`config.mk`:
```
export PLATFORM = ihp-sg13g2
export DESIGN_NAME = slice_serial_adder_ctrl
export DESIGN_NICKNAME = d
export VERILOG_FILES = /design/src/rtl/alu_pkg.sv /design/src/rtl/slice_serial_adder_ctrl_fa3.sv /design/src/rtl/slice_serial_adder_ctrl.sv
export SDC_FILE = /design/constraint.sdc
export NUM_CORES = 1
export LEC_CHECK = 0
export BUFFER_PORTS_ARGS = -buffer_cell sg13g2_buf_4
export CORE_MARGIN = 18
export CORE_UTILIZATION = 45
export CTS_CLUSTER_DIAMETER = 30
export DETAILED_ROUTE_END_ITERATION = 10
export PLACE_DENSITY = 0.68
export SLEW_MARGIN = 20
export SYNTH_ARGS = -nofsm -noshare
export SYNTH_HDL_FRONTEND = slang
export SYNTH_HIERARCHICAL = 1
export SYNTH_SLANG_ARGS = --single-unit
```
`constraint.sdc`:
```
create_clock -name clk -period 3 [get_ports clk]
set_clock_uncertainty 0.15 [all_clocks]
set_input_delay 0.45 -clock clk [delete_from_list [all_inputs] [get_ports clk]]
set_output_delay 0.45 -clock clk [all_outputs]
set_load 0.005 [all_outputs]
```
`src/rtl/alu_pkg.sv`:
```
// Shared ALU definitions: FSM state encoding, slice width and slice-count helper.
package alu_pkg;

  localparam int unsigned SLICE_W = 3;

  typedef logic [1:0] state_t;

  localparam state_t IDLE = 2'd0;
  localparam state_t RUN  = 2'd1;
  localparam state_t DONE = 2'd2;

  // Number of slice cycles needed for a given operand width.
  function automatic int unsigned calc_nslice(input int unsigned width);
    return width / SLICE_W;
  endfunction

endpackage

```
`src/rtl/slice_serial_adder_ctrl_fa3.sv`:
```
// FA3: 3-bit ripple-carry adder slice, the shared datapath of the serial adder.
module slice_serial_adder_ctrl_fa3 (
  input  logic [2:0] a,
  input  logic [2:0] b,
  input  logic       c_in,
  output logic [2:0] s,
  output logic       c_out
);

  logic c;

  // Ripple the carry through the three bit positions.
  always_comb begin
    c = c_in;
    s = '0;
    for (int i = 0; i < 3; i++) begin
      s[i] = a[i] ^ b[i] ^ c;
      c    = (a[i] & b[i]) | (c & (a[i] ^ b[i]));
    end
    c_out = c;
  end

endmodule

```
`src/rtl/slice_serial_adder_ctrl.sv`:
```
// Serial WIDTH-bit adder: one FA3 slice reused NSLICE times, LSB slice first.
// Optional macro SLICE_ADDSUB_EN adds a 'sub' port that turns the operation into a - b.
module slice_serial_adder_ctrl
  import alu_pkg::*;
#(
  parameter int unsigned WIDTH = 12
) (
  input  logic             clk,
  input  logic             rst,
`ifdef SLICE_ADDSUB_EN
  input  logic             sub,
`endif
  input  logic             start,
  input  logic [WIDTH-1:0] a,
  input  logic [WIDTH-1:0] b,
  input  logic             cin,
  output logic             busy,
  output logic             done,
  output logic [WIDTH-1:0] sum,
  output logic             cout,
  output logic             ovf
);

  localparam int unsigned NSLICE = calc_nslice(WIDTH);
  localparam int unsigned IdxW   = (NSLICE > 1) ? $clog2(NSLICE) : 1;

  if ((WIDTH % SLICE_W) != 0 || WIDTH == 0) begin : g_bad_width
    $error("slice_serial_adder_ctrl: WIDTH must be a non-zero multiple of 3");
  end

  state_t           state_q, state_d;
  logic [WIDTH-1:0] a_sh_q, a_sh_d;
  logic [WIDTH-1:0] b_sh_q, b_sh_d;
  logic [WIDTH-1:0] sum_sh_q, sum_sh_d;
  logic             carry_q, carry_d;
  logic [IdxW-1:0]  idx_q, idx_d;
  logic [WIDTH-1:0] sum_q, sum_d;
  logic             cout_q, cout_d;
  logic             ovf_q, ovf_d;

  logic [2:0]       slice_s;
  logic             slice_co;
  logic [WIDTH-1:0] sh_next;
  logic             c_msb;
  logic             last;
  logic [WIDTH-1:0] b_load;
  logic             c_load;

  slice_serial_adder_ctrl_fa3 u_fa3 (
    .a     (a_sh_q[2:0]),
    .b     (b_sh_q[2:0]),
    .c_in  (carry_q),
    .s     (slice_s),
    .c_out (slice_co)
  );

  // Operand/carry values captured on an accepting edge.
`ifdef SLICE_ADDSUB_EN
  assign b_load = sub ? ~b : b;
  assign c_load = sub ? 1'b1 : cin;
`else
  assign b_load = b;
  assign c_load = cin;
`endif

  // Slice sum enters at the top; after NSLICE shifts the register holds the full result.
  assign sh_next = WIDTH'({slice_s, sum_sh_q} >> SLICE_W);
  // On the final slice bit 2 is bit WIDTH-1, so this recovers the carry into the MSB.
  assign c_msb   = a_sh_q[2] ^ b_sh_q[2] ^ slice_s[2];
  assign last    = (idx_q == IdxW'(NSLICE - 1));

  // Next-state: accept in IDLE/DONE, process one slice per cycle in RUN.
  always_comb begin
    state_d  = state_q;
    a_sh_d   = a_sh_q;
    b_sh_d   = b_sh_q;
    sum_sh_d = sum_sh_q;
    carry_d  = carry_q;
    idx_d    = idx_q;
    sum_d    = sum_q;
    cout_d   = cout_q;
    ovf_d    = ovf_q;
    case (state_q)
      RUN: begin
        a_sh_d   = a_sh_q >> SLICE_W;
        b_sh_d   = b_sh_q >> SLICE_W;
        sum_sh_d = sh_next;
        carry_d  = slice_co;
        idx_d    = idx_q + IdxW'(1);
        if (last) begin
          state_d = DONE;
          sum_d   = sh_next;
          cout_d  = slice_co;
          ovf_d   = c_msb ^ slice_co;
        end
      end
      default: begin
        state_d = IDLE;
        if (start) begin
          state_d = RUN;
          a_sh_d  = a;
          b_sh_d  = b_load;
          carry_d = c_load;
          idx_d   = '0;
        end
      end
    endcase
  end

  // State and datapath registers; reset discards any in-flight operation.
  always_ff @(posedge clk or posedge rst) begin
    if (rst) begin
      state_q  <= IDLE;
      a_sh_q   <= '0;
      b_sh_q   <= '0;
      sum_sh_q <= '0;
      carry_q  <= 1'b0;
      idx_q    <= '0;
      sum_q    <= '0;
      cout_q   <= 1'b0;
      ovf_q    <= 1'b0;
    end else begin
      state_q  <= state_d;
      a_sh_q   <= a_sh_d;
      b_sh_q   <= b_sh_d;
      sum_sh_q <= sum_sh_d;
      carry_q  <= carry_d;
      idx_q    <= idx_d;
      sum_q    <= sum_d;
      cout_q   <= cout_d;
      ovf_q    <= ovf_d;
    end
  end

  // Handshake outputs decode directly from the state register.
  always_comb begin
    busy = (state_q == RUN);
    done = (state_q == DONE);
    sum  = sum_q;
    cout = cout_q;
    ovf  = ovf_q;
  end

endmodule
```
# Word level (Yosys, flattened, before mapping)

Cells that the tools add are included.

Word-level logic and storage cells: 44
Input port bits: 28
Register bits: 55
Output and inout port bits: 16

Bitwise operators: 17
$add $sub $neg: 1
Reduce and logical (&&, ||, !) cells: 2
Equality and inequality tests: 4
Multiplexer cells: 11

Operators with widths:

| cell                                                                  | count |
|---|---|
| 12-bit 2-to-1 mux                                                     | 4 |
| 2-bit 2-to-1 mux                                                      | 4 |
| 1-bit XOR                                                             | 8 |
| 1-bit bitwise AND                                                     | 6 |
| 2-bit equality test, second input constant                            | 2 |
| 1-bit 2-to-1 mux                                                      | 3 |
| 1-bit OR                                                              | 3 |
| 2-bit by 1-bit adder with 2-bit output, second input constant         | 1 |
| 2-bit by 1-bit equality test with 1-bit output, second input constant | 1 |
| 2-bit by 1-bit != test with 1-bit output, second input constant       | 1 |
| 2-bit AND reduction                                                   | 1 |
| 2-bit nonzero test                                                    | 1 |

# Logic depth before layout (Yosys ltp)

Gate-level depths: netlist of the first run.

Depth in word-level cells: 8
Gate-level depth with buffers: 7
Depth with buffers taken out: 7

# By module

The synthesis of the first run kept the hierarchy.

Modules (own cells, without submodules):

| module                      | seq. area each (um^2) | cells each | times used | area each (um^2) |
|---|---|---|---|---|
| slice_serial_adder_ctrl     | 2,547.4               | 198        | 1          | 4,096.9 |
| slice_serial_adder_ctrl_fa3 | 0.0                   | 16         | 1          | 197.8 |

# Least setup slack after synthesis of the first run

Ideal clock, no wire load.

Path type: reg-to-reg
Start point: reg b_sh_q[0]
End point: reg ovf_q (netlist: ovf)
Clock period less this slack: 1.170 ns
Buffers on the path: 0
Arrival time: 0.902 ns
Setup slack: 1.830 ns
Required time: 2.732 ns
Setup time: 0.118 ns
Cell stages (with the launch flop): 8
Path through: dfrbpq_1 -> a21oi_2 -> nor3_2 -> a221oi_1 -> nor2_1 -> xnor2_1 -> xnor2_1 -> mux2_1

Longest elaborated chain between the ends: 8
Elaborated cells between the ends (all ways): 11
Classes of those cells: bitwise: 11

RTL lines:

| element                | line                              | text |
|---|---|---|
| from (decl)            | slice_serial_adder_ctrl.sv:33     | `logic [WIDTH-1:0] b_sh_q, b_sh_d;` |
| from (signal assigned) | slice_serial_adder_ctrl.sv:125    | `b_sh_q <= b_sh_d;` |
| 1-bit XOR              | slice_serial_adder_ctrl_fa3.sv:18 | `c = (a[i] & b[i]) \| (c & (a[i] ^ b[i]));` |
| 1-bit bitwise AND      | slice_serial_adder_ctrl_fa3.sv:18 |  |
| 1-bit OR (*)           | slice_serial_adder_ctrl_fa3.sv:18 |  |
| 1-bit bitwise AND (*)  | slice_serial_adder_ctrl_fa3.sv:18 |  |
| 1-bit OR (*)           | slice_serial_adder_ctrl_fa3.sv:18 |  |
| 1-bit bitwise AND (*)  | slice_serial_adder_ctrl_fa3.sv:18 |  |
| 1-bit OR (*)           | slice_serial_adder_ctrl_fa3.sv:18 |  |
| via slice_co           | slice_serial_adder_ctrl.sv:42     | `logic slice_co;` |
| 1-bit XOR (*)          | slice_serial_adder_ctrl.sv:94     | `ovf_d = c_msb ^ slice_co;` |
| to (signal assigned)   | slice_serial_adder_ctrl.sv:131    | `ovf_q <= ovf_d;` |
| to (decl)              | slice_serial_adder_ctrl.sv:39     | `logic ovf_q, ovf_d;` |

The timed path passes the listed nets; every way through them passes the cells marked *.
A chain may end at the register's enable or synchronous reset.

# Worst setup path after layout of the first run

Start point: reg state_q[1]
End point: reg a_sh_q[2]

Longest elaborated chain between the ends: 2
Elaborated cells between the ends (all ways): 3
Classes of those cells: eq/ne: 1; mux: 1; reduce/logical: 1

RTL lines:

| element                                                 | line                           | text |
|---|---|---|
| from (decl)                                             | slice_serial_adder_ctrl.sv:31  | `state_t state_q, state_d;` |
| from (signal assigned)                                  | slice_serial_adder_ctrl.sv:123 | `state_q <= state_d;` |
| 2-bit by 1-bit equality test with 1-bit output (*)      | slice_serial_adder_ctrl.sv:83  | `case (state_q)` |
| 12-bit 2-to-1 mux or 2-bit nonzero test (tied branches) | n/a                            |  |
| to (signal assigned)                                    | slice_serial_adder_ctrl.sv:124 | `a_sh_q <= a_sh_d;` |
| to (decl)                                               | slice_serial_adder_ctrl.sv:32  | `logic [WIDTH-1:0] a_sh_q, a_sh_d;` |

Mark *: on every way between the ends. The rest lies on a longest branch, timed or not.

==> reports/metrics.csv, run 1 <==
metric;value;unit
die height;134;µm
delay of the slowest critical-path stage;190;ps
XOR/XNOR Fraction of Synth Area;3.04;%
CTS tree;built;
multi-input logic area;1570;µm²
main combinational cell family by area after synthesis;simple AND/OR/NAND/NOR gates;
ANT nets after route;0;
hold path cells;2;
internal power;1.86;mW
peak supply drop;2.65;mV
RSZ-0062 raised after global routing;false;
worst r2r dst;a_sh_q[2];
FP Rows;25;
Fmax;738;MHz
Synth Net Count;242;
final wirelength;6330;µm
worst reg2reg path depth;7;
Unique masters post-synth;21;
Resized Gates After CTS;0;
total gr overflow;0;
Leak Pwr;288;nW
WL per Instance;22.5;µm
final net count;307;
Post-CTS Setup Bufs;0;
I/O pin cnt;44;
Core Area;9210;µm²
CP endpoint kind;register;
Synth Warn #;4;
area added between synthesis and finish;18.5;%
Worst Path Max Fanout;8;
mux cell area share after synthesis;10.1;%
minimum clock period;1360;ps
vias in the first global route;1745;
initial antenna violation count;0;
Clk Latency, worst-skew pair;230;ps
FF/Latch Area;2550;µm²
worst path bufs/invs;4;
Post-Syn Area;4290;µm²
setup_tns;0;ps
Crit Path Category;register to register;
hpwl dp;4860;µm
worst hold margin;133;ps
first drt pass iteration count;4;
number of port buffers;43;
crit share post-route;45.2;%
global-route wire length before repair;10600;µm
Crit path required time;2960;ps
Critical Path, Cell by Cell;nand2b_1 > inv_2 > buf_1 > buf_1 > buf_1 > nand2_1 > o21ai_1;
GPL Wtd Cong;0.502;
most frequent cells in the layout;52 x dfrbpq_1, 52 x buf_4, 26 x a21oi_1;
Slew headroom;91.0;%
Clk pwr share;10.9;%
sequential share of power;61.2;%
measured slew at the worst slew-check pin;226;ps
hold_sp;b_sh_q[6];
Post-Syn Instances;214;
source of the critical timing path;state_q[1];
clock transition at the registers of the reported paths;50;ps
Net Sw Power;518;µW
Reg2Reg Setup Slack;1640;ps
outcome;complete, no violations;
Worst Hold Endpoint;b_sh_q[3];
Num CTS Buffers;9;
CP max stage cell;buf_1;
cell seen most often among critical-path stages;buf_1;
Final Hold Vio Count;0;
post-synthesis compound-gate area fraction;11.3;%
Slew Viols, Final;0;
CTS Sinks;52;
max-fanout violation count;0;
combinational share of power;27.9;%
All-Layer GR Usage;5.42;%
final setup fails;0;
Initial Utilization;46.6;%
Tapcells;0;
Ant. Diodes;0;
Via density;5.59;
Worst EP arrival;1310;ps
DRC Markers;0;
Critical Path Source Type;register;
Finished Core Util;55.3;%
HP Class;register to register;
Yosys reg bits;52;
post-synthesis simple-gate area fraction;12.0;%
sequential share of the synthesized area;59.3;%
Die X;134;µm
reg-to-reg startpoint;state_q[1];
family with the most delay on the worst path;buffers and inverters;
fillers;505;
initial DRC count;54;
hold_buf cts;0;
Clock Tree Buf Depth;2;
H-tree levels;3;
Die Area;17900;µm²
share of cells above drive strength 1;19.9;%
Root Driver;buf_4;
switching share of power;21.8;%
Power per Cell Area;467;nW/µm²
maxcap violations;0;
Mean Syn Cell Area;20.1;µm²
largest net degree at the start of global routing;9;
via count;1572;
==> synth_stat cells <==
cell	instances	area, µm²
inv_1	1	5.44
buf_8	1	23.6
nor2_1	6	43.5
buf_2	5	45.4
nor2b_1	20	181
buf_1	7	50.8
a221oi_1	1	14.5
buf_16	1	45.4
xnor2_1	6	87.1
and3_1	1	12.7
dfrbpq_1	52	2550
a21oi_2	2	29.0
inv_2	1	7.26
nand2b_1	9	81.6
a21o_1	2	25.4
mux2_1	24	435
o21ai_1	20	181
nand2_1	25	181
nor3_2	1	16.3
xor2_1	3	43.5
a21oi_1	26	236
==> kinds of logic (layout without fill, tap and decap cells) <==
| logic type | Yosys count | in the layout |
|---|---|---|
| mux | 24 | 24 |
| flops | 52 | 52 |
| xor+xnor | 9 | 9 |
| compound gates | 51 | 51 |
| simple gates | 62 | 62 |
| buf+inv | 16 | 83 |
==> through the flow <==
stage | cells | power, mW | worst slack, ps | area (µm²)
3_5_place_dp | 268 | 2.14 | 1420 | 4940
4_1_cts | 281 | 2.40 | 1630 | 5090
2_1_floorplan | 214 | 1.94 | 1280 | 4290
3_3_place_gp | 268 | 2.13 | 1450 | 4940
5_1_grt | 281 | 2.53 | 1500 | 5090
6_report | 281 | 2.38 | 1640 | 5090
==> worst reg2reg max path: cells and delay by family, from the launching register on <==
family | cells | stage delay [ps]
simple gates | 2 | 200
flops | 1 | 180
buf+inv | 4 | 650
compound gates | 1 | 40
==> area by class of cell <==
class,count,area share (%)
multi-input cells,146,30.8
clock buffers,9,2.57
repair buffers,68,15.8
clock inverters,4,0.428
flip-flops and latches,52,50.1
inverters,2,0.250
==> how the worst max path moves through the flow <==
stage                end  slack (ps)  cells after the start
2_1_floorplan  a_sh_q[0]        1280                      1
4_1_cts             busy        1630                      3
3_3_place_gp     sum[11]        1450                      5
3_5_place_dp         ovf        1420                      5
5_1_grt        b_sh_q[2]        1500                      7
6_report       a_sh_q[2]        1640                      7
==> routing by layer <==
| layer | routed length (µm) | GRT usage [%] | part of all wire, % |
|---|---|---|---|
| Metal5 | 0 | 0 | 0 |
| Metal4 | 3 | 0 | 0.047 |
| Metal3 | 2790 | 8.47 | 44 |
| Metal2 | 3530 | 13.9 | 56 |
==> power groups by stage <==
| stage | logic, mW | clock network (mW) | registers (mW) |
|---|---|---|---|
| final | 0.663 | 0.258 | 1.45 |
| after global routing | 0.743 | 0.299 | 1.49 |
| after detailed placement | 0.670 | 0 | 1.47 |
| after floorplan | 0.497 | 0 | 1.44 |
| after global placement | 0.661 | 0 | 1.47 |
| after CTS | 0.674 | 0.271 | 1.46 |
==> state kept, by name (all words and copies together), names as in the netlist <==
signal and count:
idx_q 2, a_sh_q 12, b_sh_q 12, sum 12, sum_sh_q 9, carry_q 1
ovf 1, cout 1, state_q 2
Note: power is estimated with default switching activity, not from simulation.
==> inputs of run 2 (changes only) <==
--- a/config.mk
+++ b/config.mk
@@ -10,7 +10,7 @@
 export CORE_UTILIZATION = 45
 export CTS_CLUSTER_DIAMETER = 30
 export DETAILED_ROUTE_END_ITERATION = 10
-export PLACE_DENSITY = 0.68
+export PLACE_DENSITY = 0.71
 export SLEW_MARGIN = 20
 export SYNTH_ARGS = -nofsm -noshare
 export SYNTH_HDL_FRONTEND = slang
==> constraint.sdc (replaced) <==
create_clock -name clk -period 1.1 [get_ports clk]
set_clock_uncertainty 0.15 [all_clocks]
set_input_delay 0.165 -clock clk [delete_from_list [all_inputs] [get_ports clk]]
set_output_delay 0.165 -clock clk [all_outputs]
set_load 0.005 [all_outputs]
==> run 2 against run 1 <==
The flow now finishes with violations (negative setup slack). Utilization grew 9.8 points. Highest routed layer unchanged. Register-to-register slack lost 1700 ps. Wire length grew 14%. Cell area grew 18%. Critical endpoint is now busy. First-iteration DRC count grew 24%. Non-clock buffer count grew 52. Sequential share of layout area shrank 7.4 points.
==> reports/metrics.csv, run 2 (same netlist as run 1, synthesis figures left out) <==
metric;value;unit;change
outcome;complete, but fails checks;;was complete, no violations
failing checks;negative setup slack;;
FP Rows;25;;unchanged
Clk pwr share;10.3;%;was 10.9%
worst r2r dst;ovf;;was a_sh_q[2]
Die X;134;µm;unchanged
minimum clock period;1140;ps;
Leak Pwr;255;nW;was 288 nW
final net count;359;;was 307
Critical Path, Cell by Cell;nand2b_1 > inv_2 > buf_8 > buf_16 > buf_16 > buf_8;;was nand2b_1 > inv_2 > buf_1 > buf_1 > buf_1 > nand2_1 > o21ai_1
H-tree levels;3;;unchanged
initial DRC count;67;;was 54
Ant. Diodes;0;;unchanged
via count;1812;;was 1572
most frequent cells in the layout;53 x buf_4, 48 x dfrbpq_1, 35 x buf_1;;was 52 x dfrbpq_1, 52 x buf_4, 26 x a21oi_1
All-Layer GR Usage;5.89;%;was 5.42%
Crit Path Category;register to output pin;;was register to register
post-route worst setup slack;-39.0;ps;was 1640 ps
commonest non-fill, non-tap cell in the layout;buf_4;;
Die Area;17900;µm²;unchanged
Reg2Reg Setup Slack;-40;ps;was 1640 ps
final design instance area without fill;5990;µm²;was 5090 µm²
Power per Cell Area;1220;nW/µm²;was 467 nW/µm²
largest net degree at the start of global routing;9;;unchanged
Via density;5.39;;was 5.59
Place WS;-26.4;ps;was 1420 ps
RSZ-0062 raised after global routing;true;;was false
switching share of power;21.7;%;was 21.8%
Tapcells;0;;unchanged
CP endpoint;busy;;was a_sh_q[2]
CP endpoint kind;output pin;;was register
measured slew at the worst slew-check pin;215;ps;was 226 ps
Worst Path Max Fanout;2;;was 8
final setup fails;9;;was 0
share of cells above drive strength 1;25.6;%;was 19.9%
combinational share of power;35.7;%;was 27.9%
Pwr Total;7.29;mW;was 2.38 mW
DRC Markers;0;;unchanged
number of port buffers;43;;unchanged
peak supply drop;7.14;mV;was 2.65 mV
Slew headroom;91.4;%;was 91.0%
fillers;437;;was 505
die height;134;µm;unchanged
worst reg2reg path depth;7;;unchanged
first drt pass iteration count;4;;unchanged
DP Area;5190;µm²;was 4940 µm²
Crit path required time;780;ps;was 2960 ps
clock transition at the registers of the reported paths;50;ps;about the same
Clock Tree Buf Depth;2;;unchanged
crit share post-route;104;%;
max-fanout violation count;0;;unchanged
Slew Viols, Final;0;;unchanged
delay of the slowest critical-path stage;190;ps;about the same
Initial Utilization;46.6;%;unchanged
Critical Path Source Type;register;;unchanged
source of the critical timing path;state_q[1];;unchanged
initial antenna violation count;0;;unchanged
hpwl dp;5250;µm;was 4860 µm
Num CTS Buffers;9;;unchanged
worst hold margin;15.2;ps;was 133 ps
area added between synthesis and finish;39.5;%;was 18.5%
CTS tree;built;;unchanged
maxcap violations;0;;unchanged
setup_tns;-97.6;ps;was 0 ps
Clk Latency, worst-skew pair;230;ps;about the same
total gr overflow;0;;unchanged
ANT nets after route;0;;unchanged
internal power;5.71;mW;was 1.86 mW
reg-to-reg startpoint;b_sh_q[0];;was state_q[1]
Fmax;878;MHz;
Net Sw Power;1.58;mW;was 518 µW
CTS Sinks;52;;unchanged
Core Area;9210;µm²;unchanged
GPL Wtd Cong;0.497;;was 0.502
vias in the first global route;1899;;was 1745
global-route wire length before repair;11700;µm;was 10600 µm
Worst EP arrival;820;ps;was 1310 ps
sequential share of power;54.1;%;was 61.2%
CP max stage cell;dfrbpq_1;;was buf_1
HP Class;primary input to register;;was register to register
WL per Instance;21.5;µm;was 22.5 µm
Final Hold Vio Count;0;;unchanged
final wirelength;7230;µm;was 6330 µm
Root Driver;buf_4;;unchanged
I/O pin cnt;44;;unchanged
[run 2: power groups by stage]
stage,Combinational (mW),Sequential (mW),Clock [mW]
global route,2.82,4.01,0.844
detailed placement,2.10,3.99,0
global placement,2.07,3.97,0
CTS,2.38,3.96,0.766
finish,2.60,3.94,0.748
floorplan,1.36,3.93,0
[run 2: final cells by class]
cell class	instances	area (µm²)	area share, %
clock buffer	12	152	2.54
clock inverter	4	21.8	0.364
inverter	2	14.5	0.242
multi-input combinational	146	1580	26.3
sequential	52	2550	42.7
timing repair buffer	120	1670	27.9
[run 2: worst min-delay path by stage]
stage,startpoint,endpoint,depth (start not counted)
floorplan,a_sh_q[5],a_sh_q[2],2
global placement,a_sh_q[6],a_sh_q[3],2
detailed placement,a_sh_q[8],a_sh_q[5],2
CTS,a[4],a_sh_q[4],3
global route,b[0],b_sh_q[0],3
finish,a[4],a_sh_q[4],3
[run 2: critical path: cells and delay by family (launching register included)]
kind | cells | cell delay (ps)
flops | 1 | 190
buf+inv | 5 | 330
simple gates | 1 | 90
[run 2: routing by layer]
metal / up-vias / track usage (%) / routed length (µm)
Metal5: - / 0 / 0
Metal4: 0 / 0 / 83
Metal3: 18 / 9.29 / 3120
Metal2: 785 / 14.9 / 4030
Metal1: 1009 / - / -
[run 2: what timing repair did]
action                                 CTS  global route
resized for setup                       11            20
hold buffers                            22             1
setup endpoints to repair                2            46
setup buffers                            5             1
gates cloned                             0             0
endpoints found under the hold margin   21             1
[run 2: per-stage QoR]
step | cells | util (%)
global placement | 291 | 56.4
detailed placement | 291 | 56.4
finish | 336 | 65.0
global route | 336 | 65.0
CTS | 334 | 63.5
floorplan | 214 | -
